==> src/rtl/debounce_scheduler.sv <==
// debounce_scheduler: round-robin debouncer for N_BTN buttons sharing one sample tick
module debounce_scheduler #(
  parameter int N_BTN      = 4,
  parameter int TICK_DIV   = 6250000,
  parameter int STABLE_CNT = 3,
  parameter int ACTIVE_LOW = 1,
  localparam int IW        = (N_BTN > 1) ? $clog2(N_BTN) : 1,
  localparam int DW        = $clog2(TICK_DIV)
) (
  input  logic             clk_in,
  input  logic             rst_n,
  input  logic             enable,
  input  logic [N_BTN-1:0] btn_raw,
  output logic             tick,
  output logic [IW-1:0]    scan_idx,
  output logic [N_BTN-1:0] btn_level,
  output logic [N_BTN-1:0] btn_press,
  output logic [N_BTN-1:0] btn_release
);
  typedef enum logic {IDLE, SERVE} state_t;
  state_t state;
  logic [N_BTN-1:0] s1, s2, smp;
  logic [DW-1:0] div;
  logic [3:0] cnt [N_BTN];
  logic [3:0] cnt_nx;
  logic diff, flip, div_end;
  always_comb begin
    smp     = (ACTIVE_LOW != 0) ? ~s2 : s2;
    div_end = div == DW'(TICK_DIV - 1);
    diff    = smp[scan_idx] != btn_level[scan_idx];
    cnt_nx  = cnt[scan_idx] + 4'd1;
    flip    = diff && cnt_nx == 4'(STABLE_CNT);
  end
  // synchroniser keeps running while disabled; divider and tick freeze
  always_ff @(posedge clk_in or negedge rst_n)
    if (!rst_n) begin
      s1   <= '0;
      s2   <= '0;
      div  <= '0;
      tick <= 1'b0;
    end else begin
      s1   <= btn_raw;
      s2   <= s1;
      tick <= enable && div_end;
      if (enable) div <= div_end ? '0 : div + 1'b1;
    end
  always_ff @(posedge clk_in or negedge rst_n)
    if (!rst_n) begin
      state       <= IDLE;
      scan_idx    <= '0;
      btn_level   <= '0;
      btn_press   <= '0;
      btn_release <= '0;
      for (int i = 0; i < N_BTN; i++) cnt[i] <= '0;
    end else begin
      btn_press   <= '0;
      btn_release <= '0;
      state       <= (state == IDLE && tick) ? SERVE : IDLE;
      if (state == SERVE) begin
        cnt[scan_idx] <= (diff && !flip) ? cnt_nx : 4'd0;
        scan_idx      <= (scan_idx == IW'(N_BTN - 1)) ? '0 : scan_idx + 1'b1;
        if (flip) begin
          btn_level[scan_idx]   <= smp[scan_idx];
          btn_press[scan_idx]   <= smp[scan_idx];
          btn_release[scan_idx] <= ~smp[scan_idx];
        end
      end
    end
endmodule

==> config.mk <==
export PLATFORM = asap7
export DESIGN_NAME = debounce_scheduler
export DESIGN_NICKNAME = d
export VERILOG_FILES = /design/src/rtl/debounce_scheduler.sv
export SDC_FILE = /design/constraint.sdc
export NUM_CORES = 1
export LEC_CHECK = 0
export BUFFER_PORTS_ARGS = -buffer_cell BUFx4_ASAP7_75t_R
export CAP_MARGIN = 40
export CORE_MARGIN = 0.5
export CORE_UTILIZATION = 45
export CORNER = WC
export DETAILED_ROUTE_END_ITERATION = 6
export PLACE_DENSITY = 0.67
export SYNTH_ARGS = -nofsm -noshare
export SYNTH_HDL_FRONTEND = slang
export SYNTH_SLANG_ARGS = --single-unit
==> constraint.sdc <==
# times in ps, capacitances in fF
create_clock -name clk_in -period 520 [get_ports clk_in]
set_clock_uncertainty 20 [all_clocks]
set_input_delay 104 -clock clk_in [delete_from_list [all_inputs] [get_ports clk_in]]
set_output_delay 104 -clock clk_in [all_outputs]
set_load 0.5 [all_outputs]
==> results of run 1 <==
-- power breakdown --
part | switching, mW | internal [mW]
clock network | 0.0406 | 0.0339
logic | 0.0238 | 0.0278
registers | 0.00865 | 0.0932
-- worst min path at each step --
| stage | slack [ps] | start | cells after the start | to |
|---|---|---|---|---|
| detailed placement | 49 | s1[2] | 1 | s2[2] |
| CTS | 14 | btn_raw[2] | 2 | s1[2] |
| global placement | 48 | s1[3] | 1 | s2[3] |
| finish | 18 | btn_raw[3] | 2 | s1[3] |
| global route | 7 | btn_raw[2] | 2 | s1[2] |
| floorplan | 47 | s1[0] | 1 | s2[0] |
-- routing by layer --
metal / track usage / share of wire
M6: 0 / 0
M5: 0.0262 / 0.024
M2: 0.193 / 0.42
M7: 0 / 0
M4: 0.0180 / 0.071
M3: 0.149 / 0.48
-- flip-flops by register name, summed over array words and instances (netlist names) --
signal       count
btn_release      4
cnt             16
state            1
div             23
s1               4
tick             1
scan_idx         2
s2               4
btn_level        4
btn_press        4
-- placed cells by master (no fill, tap or decap) --
cell type	instances
OA211x2	13
OR5x1	4
AND3x2	1
OR4x1	5
OR2x2	5
OA21x2	2
AND2x4	2
AND3x1	15
NAND2x1	14
DFFASRHQNx1	63
AOI21x1	6
BUFx10	2
AND5x2	2
AO22x1	1
BUFx2	33
AND4x1	4
TIEHIx1	63
AO21x1	13
OR3x1	17
INVx1	40
OR3x2	1
BUFx6f	1
INVx4	1
XOR2x2	14
OAI21x1	8
INVx3	3
OA222x2	1
AND2x2	17
BUFx8	1
XNOR2x2	5
NOR2x1	19
BUFx4	21
-- cell families (layout without fill, tap and decap cells) --
kind of cell	count (synthesis)	after routing	synth area share
AOI/OAI and AO/OA	44	44	0.108
xor gates and xnor gates	19	19	0.0686
other	1	63	0.000985
buffers and inverters	51	102	0.0581
DFF	63	63	0.538
and+or+nand+nor	106	106	0.227
-- stage by stage --
stage               TNS (ps)  utilization  total power [mW]  std cells
finish                     0        0.562             0.229        469
global route               0        0.562             0.237        469
CTS                        0        0.562             0.230        469
detailed placement         0        0.543             0.156        449
global placement           0        0.543             0.155        449
floorplan              -9.87            -             0.141        346
-- worst max-delay path: cells and delay by family, from the launching register on --
kind / cells / cell delay (ps)
flip-flops: 1 / 106
AND/OR/NAND/NOR: 5 / 299
XOR/XNOR: 1 / 53
-- cell type report --
type / count / area, µm² / area share
Clock buffer: 12 / 1.24 / 0.0230
Clock inverter: 4 / 0.306 / 0.00567
Inverter: 40 / 1.75 / 0.0324
Multi-Input combinational cell: 169 / 17.9 / 0.332
Sequential cell: 63 / 23.9 / 0.442
Tap cell: 72 / 2.10 / 0.0389
Tie cell: 63 / 2.76 / 0.0510
Timing Repair Buffer: 46 / 4.04 / 0.0748
==> results.cfg, run 1 <==
[sta]
slew-limit-headroom = 0.321
period_share = 0.976
tightest_slew_ps = 217
hold_violations = 0
drv_slew = 0
period_minus_slack_ps = 508
setup_ws_ps = 12.4
holdWs_ps = 17.6
grt_setup_unrepaired = no
finalSetupViolations = 0
timing.fmax_ghz = 1.97

[routing]
viasPerCell = 6.07
vias = 2847
drc = 0
drtIter0Drc = 54
wl_m3_um = 343
totalWireLength_um = 709
wl_m2_um = 296
wl_m4_um = 50
dr.pass1.iters = 2
antenna_left = 0
wl_per_cell_um = 1.51

[die]
core_area_um2 = 96.1
initial_utilization = 0.463
die_area_um2 = 120
ioPinCount = 22
fp.dieW_um = 10.9
fp-row-count = 36
die_y_um = 10.9

[placed_design]
place_ws_ps = 15.1
place.gp.congestion = 0.561
dp_hpwl_um = 504
place_area_um2 = 52.2
io_buffers = 21

[synth]
syn-cell-area_um2 = 44.4
synth_top_area_share = 0.538
async_reset_ff_frac = 1.00
syn_inst = 284
synth_cell_types = 27
yosysWarnings = 1
synthTopCellsByArea = DFFASRHQNx1 (54%), XOR2x2 (5.1%), INVx1 (3.9%)
ys_seq_elements = 63
synth_seq_area_share = 0.538
yosysTopAreaCell = DFFASRHQNx1
ys.flop_type = DFFASRHQNx1
synth.avg_cell_area_um2 = 0.156
synth.most_common_cell = DFFASRHQNx1
ys_top_cells_by_count = DFFASRHQNx1 (63), INVx1 (40), NOR2x1 (19)

[final_layout]
syn_to_final_growth_pct = 21.5
fin_nets = 399
stdcell_area_um2 = 54.0
num_antenna_cells = 0
drive_gt1_frac = 0.315
nFillCells = 502

[clock_network]
cts_tree = built
insertion_delay_ps = 95
path_clk_slew_ps = 53
cts_buffer_depth = 2
cts_hold_buffers = 4
root_buffer = BUFx2
cts_buffers = 9
cts.sinks = 63
ctsResizeCount = 0
htree_levels = 3
postCtsSetupBuffers = 0

[global_routing]
grt_pass1_wl_um = 1230
grt_max_degree = 64
grt-ovfl-total = 0
grt_usage = 0.0782
grt_pass1_vias = 2707

[worst_setup_path]
r2r-start = div[8]
crit_path_end_kind = flop
cp-start-kind = flop
slowest_stage = DFFASRHQNx1
crit_top_cell = OR3x1
cp-startpoint = div[8]
timing.rr.end = div[22]
crit_arrival_ps = 552
max_stage_delay_ps = 106
path_max_fanout = 4
cp_cell_sequence = OR3x1, OR5x1, OR3x2, OR3x1, XOR2x2, AND2x4
worstSetupEndpoint = div[22]
required_ps = 564
reg2reg_slack_ps = 12
critPathKind = flop to flop
worst-r2r-cell-count = 6

[flow_run]
cap_violations = 0

[run_status]
status = completed

[power]
worst_ir_drop_vdd_mv = 1.42
leakagePower_nw = 525
power_density_nw_per_um2 = 4230

[min_path]
hp-class = input pin to flop
No activity file was read; power rests on OpenSTA's default activity.
==> inputs of run 2 (changes only) <==
==> constraint.sdc (replaced) <==
# times in ps, capacitances in fF
create_clock -name clk_in -period 460 [get_ports clk_in]
set_clock_uncertainty 20 [all_clocks]
set_input_delay 92 -clock clk_in [delete_from_list [all_inputs] [get_ports clk_in]]
set_output_delay 92 -clock clk_in [all_outputs]
set_load 0.5 [all_outputs]
==> run 2 against run 1 <==
- the flow now finishes with violations (setup timing)
- global-route usage rose by 0.050 points
- clock-buffer cell count rose by 2
- wire length fell by 0.14%
- cell area rose by 6.8%
- critical endpoint is now btn_level[2]
- largest cell class unchanged
- largest power group unchanged
==> results.cfg, run 2 (same netlist as run 1, synthesis figures left out) <==
[run_status]
status = finished, violations left
violations = setup timing

[sta]
slew-limit-headroom = 0.302
period_minus_slack_ps = 488
timing.fmax_ghz = 2.05
tightest_slew_ps = 223
tns_ps = -634
finalSetupViolations = 40
drv_slew = 0
period_share = 1.06
setup_ws_ps = -27.7
grt_setup_unrepaired = yes
holdWs_ps = 12.1
hold_violations = 0

[placed_design]
io_buffers = 21
place.gp.congestion = 0.518
dp_hpwl_um = 499
place_area_um2 = 53.7

[die]
ioPinCount = 22
initial_utilization = 0.463
fp.dieW_um = 10.9
core_area_um2 = 96.1
die_area_um2 = 120
fp-row-count = 36
die_y_um = 10.9

[final_layout]
final_cell_mix = DFFASRHQNx1 (63), TIEHIx1 (63), BUFx2 (54), INVx1 (39), BUFx4 (21)
reg_top3 = div: 23 flops, cnt: 16 flops
syn_to_final_growth_pct = 29.8
largest_reg_flops = 23
drive_gt1_frac = 0.385
top_register = div
fin_nets = 434
num_antenna_cells = 0
final_core_util = 0.600
stdcell_area_um2 = 57.7

[global_routing]
grt_usage = 0.0787
grt_pass1_vias = 2735
grt_max_degree = 64
grt_pass1_wl_um = 1210
grt-ovfl-total = 0

[power]
leakagePower_nw = 599
worst_ir_drop_vdd_mv = 1.41
power_density_nw_per_um2 = 4760

[routing]
totalWireLength_um = 708
dr.pass1.iters = 3
vias = 2925
viasPerCell = 5.82
drc = 0
wl_per_cell_um = 1.41
antenna_left = 0
drtIter0Drc = 37

[worst_setup_path]
worst-r2r-cell-count = 8
slowest_stage = DFFASRHQNx1
crit_arrival_ps = 534
path_max_fanout = 4
cp-start-kind = flop
crit_top_cell = BUFx6f
crit_path_end_kind = flop
cp_top_family = simple AND/OR/NAND/NOR gates
cp_cell_sequence = BUFx6f, BUFx6f, NAND2x1, OA211x2, OR4x1, NOR2x1, AND4x2, AO22x1
required_ps = 506
max_stage_delay_ps = 102
cp_num_buf_inv = 2
critPathKind = flop to flop
path_depth = 8

[clock_network]
cts.sinks = 63
root_buffer = BUFx2
cts_tree = built
htree_levels = 3
cts_buffer_depth = 2
path_clk_slew_ps = 50
cts_buffers = 9
insertion_delay_ps = 93

[min_path]
holdPathStages = 2
hp-class = input pin to flop

[flow_run]
cap_violations = 0
run 2: path summary, 6_finish.rpt:
| path | from | endpoint | slack (ps) |
|---|---|---|---|
| max in group asynchronous | rst_n | tick | 334 |
| min in group asynchronous | rst_n | btn_level[3] | 13 |
| setup / recovery | scan_idx[0] | btn_level[2] | -28 |
| hold reg to reg | s1[1] | s2[1] | 36 |
| hold / removal | btn_raw[0] | s1[0] | 12 |
| setup reg to reg | scan_idx[0] | btn_level[2] | -28 |
run 2: repair_timing:
action | CTS | global route
resized for setup | 19 | 3
hold endpoints to repair | 4 | 2
hold buffers | 4 | 2
pin swaps | 11 | 14
setup buffers | 9 | 4
endpoints found under the setup margin | 37 | 42
run 2: worst register-to-register path, stage delays in order (launching register included):
cell and delay [ps]:
DFFASRHQNx1 102, BUFx6f 36, BUFx6f 28, NAND2x1 13
OA211x2 56, OR4x1 68, NOR2x1 34, AND4x2 65
AO22x1 37
run 2: area by class of cell:
type / instances / area (µm²)
timing repair buffer: 81 / 7.28
tie: 63 / 2.76
clock inverter: 1 / 0.0875
fill: 485 / 38.4
inverter: 40 / 1.76
tap: 72 / 2.10
sequential: 63 / 23.9
clock buffer: 14 / 1.52
multi-input combinational: 169 / 18.3
run 2: report_power, final:
group	switching, mW	total, mW	internal, mW	leakage (nW)
Clock	0.0433	0.0882	0.0448	26.9
Sequential	0.00764	0.113	0.105	133
Combinational	0.0326	0.0732	0.0402	439
Total	0.0835	0.275	0.190	599
run 2: per-stage QoR:
stage,instances,power (mW),worst slack [ps]
2_1_floorplan,346,0.160,-64.5
3_3_place_gp,469,0.181,-12.0
3_5_place_dp,469,0.182,-17.0
4_1_cts,497,0.274,-29.8
5_1_grt,503,0.285,-39.7
6_report,503,0.275,-27.7
run 2: layer usage:
metal  vias up  GRT usage  wire [µm]
M7           -          0          0
M6           0          0          0
M5           0     0.0296         19
M4          22     0.0213         45
M3         121      0.165        387
M2        1626      0.170        255
M1        1156          -          -
==> inputs of run 3 (changes only) <==
--- a/config.mk
+++ b/config.mk
@@ -7,11 +7,13 @@
 export LEC_CHECK = 0
 export BUFFER_PORTS_ARGS = -buffer_cell BUFx4_ASAP7_75t_R
 export CAP_MARGIN = 40
+export CELL_PAD_IN_SITES_DETAIL_PLACEMENT = 0
+export CELL_PAD_IN_SITES_GLOBAL_PLACEMENT = 1
 export CORE_MARGIN = 0.5
 export CORE_UTILIZATION = 45
 export CORNER = WC
 export DETAILED_ROUTE_END_ITERATION = 6
-export PLACE_DENSITY = 0.67
+export PLACE_DENSITY_LB_ADDON = 0.1
 export SYNTH_ARGS = -nofsm -noshare
 export SYNTH_HDL_FRONTEND = slang
 export SYNTH_SLANG_ARGS = --single-unit
==> run 3 against run 2 <==
- the flow still finishes with violations (setup timing)
- core utilization rose by 0.73 points
- via count rose by 2.7%
- global-route usage rose by 0.42 points
==> results.cfg, run 3 (same netlist as run 1, synthesis figures left out) <==
[power]
power_density_nw_per_um2 = 4550
worst_ir_drop_vdd_mv = 1.34
leakagePower_nw = 612

[final_layout]
drive_gt1_frac = 0.405
reg_top3 = div: 23 flops, cnt: 16 flops
top_register = div
syn_to_final_growth_pct = 31.4
num_antenna_cells = 0
final_cell_mix = DFFASRHQNx1 (63), TIEHIx1 (63), BUFx2 (62), INVx1 (37), BUFx4 (21)
final_core_util = 0.608
fin_nets = 444
largest_reg_flops = 23

[die]
fp.dieW_um = 10.9
initial_utilization = 0.463
die_y_um = 10.9
die_area_um2 = 120
core_area_um2 = 96.1
ioPinCount = 22
fp-row-count = 36

[sta]
setup_ws_ps = -36.7
period_minus_slack_ps = 497
hold_violations = 0
slew-limit-headroom = 0.298
holdWs_ps = 12.0
grt_setup_unrepaired = yes
drv_slew = 0
tightest_slew_ps = 225
period_share = 1.08
finalSetupViolations = 37
timing.fmax_ghz = 2.01

[global_routing]
grt-ovfl-total = 0
grt_pass1_wl_um = 1280
grt_max_degree = 64
grt_usage = 0.0829
grt_pass1_vias = 2838

[routing]
viasPerCell = 5.84
dr.pass1.iters = 3
wl_m2_um = 275
wl_per_cell_um = 1.46
drc = 0
antenna_left = 0
wl_m3_um = 416
drtIter0Drc = 37
totalWireLength_um = 752
vias = 3003
wl_m4_um = 42

[placed_design]
io_buffers = 21
place.gp.congestion = 0.547
dp_hpwl_um = 527

[clock_network]
path_clk_slew_ps = 53
root_buffer = BUFx2
cts_tree = built
cts.sinks = 63
htree_levels = 3
cts_buffers = 9
insertion_delay_ps = 96
cts_buffer_depth = 2

[worst_setup_path]
crit_path_end_kind = flop
crit_arrival_ps = 543
worstSetupEndpoint = div[18]
critPathKind = flop to flop
r2r-start = div[4]
reg2reg_slack_ps = -37
timing.rr.end = div[18]
required_ps = 506
cp-start-kind = flop
worst-r2r-cell-count = 6
path_max_fanout = 4
cp-startpoint = div[4]

[run_status]
violations = setup timing
status = finished, violations left

[min_path]
hp-class = input pin to asynchronous set/reset pin

[flow_run]
cap_violations = 0
==> run 3: changes by cell type in the layout (fill, tap and decap cells not counted), moves of 2 or more <==
cell and delta:
BUFx10 -2, INVx1 -2, INVx3 +2, BUFx3 +5
INVx2 +2, BUFx2 +8, BUFx12f +2, BUFx6f -6
==> run 3: area by class of cell <==
class / count / area [µm²]
Tap cell: 72 / 2.10
Timing Repair Buffer: 91 / 8.06
Clock buffer: 12 / 1.11
Tie cell: 63 / 2.76
Fill cell: 513 / 37.7
Sequential cell: 63 / 23.9
Multi-Input combinational cell: 169 / 18.3
Inverter: 40 / 1.79
Clock inverter: 4 / 0.335
==> run 3: report_power, final <==
part / internal, mW / leakage (nW) / switching (mW)
Combinational: 0.0398 / 457 / 0.0318
Clock: 0.0333 / 22.3 / 0.0472
Sequential: 0.105 / 133 / 0.00744
==> run 3: stage by stage <==
| step | TNS, ps | std cells | total power [mW] | instance area, µm² | setup WS (ps) |
|---|---|---|---|---|---|
| floorplan | -336 | 346 | 0.160 | 47.3 | -64.5 |
| global placement | -260 | 476 | 0.181 | 54.3 | -20.4 |
| detailed placement | -350 | 476 | 0.181 | 54.3 | -23.9 |
| CTS | -734 | 505 | 0.265 | 57.2 | -36.7 |
| global route | -928 | 514 | 0.276 | 58.4 | -44.5 |
| finish | -553 | 514 | 0.266 | 58.4 | -36.7 |
==> run 3: worst min path at each step <==
stage,cells after the start,endpoint,slack [ps],from
3_5_place_dp,1,s2[1],48,s1[1]
3_3_place_gp,1,s2[1],47,s1[1]
5_1_grt,1,div[9],10,rst_n
2_1_floorplan,0,btn_level[0],44,rst_n
4_1_cts,2,s1[0],3,btn_raw[0]
6_report,1,div[1],12,rst_n
==> run 3: critical path, stage by stage, from the launching register on <==
cell and delay [ps]:
DFFASRHQNx1 105, OR3x1 53, OR5x1 90, OR3x2 66, OR3x1 52, XOR2x2 54
AND2x4 27
==> run 3: timing repair <==
item                                    4_1_cts  5_1_grt
hold buffers                                  4        4
pin swaps                                    17       17
setup buffers                                 7        4
hold endpoints to repair                      4        4
endpoints found under the setup margin       41       43
gates resized for setup                      17        9
cloned                                        2        1
==> run 3: per-layer routing <==
| layer | part of all wire | track usage |
|---|---|---|
| M4 | 0.056 | 0.0190 |
| M2 | 0.37 | 0.175 |
| M7 | 0 | 0 |
| M6 | 0 | 0 |
| M3 | 0.55 | 0.180 |
| M5 | 0.025 | 0.0303 |
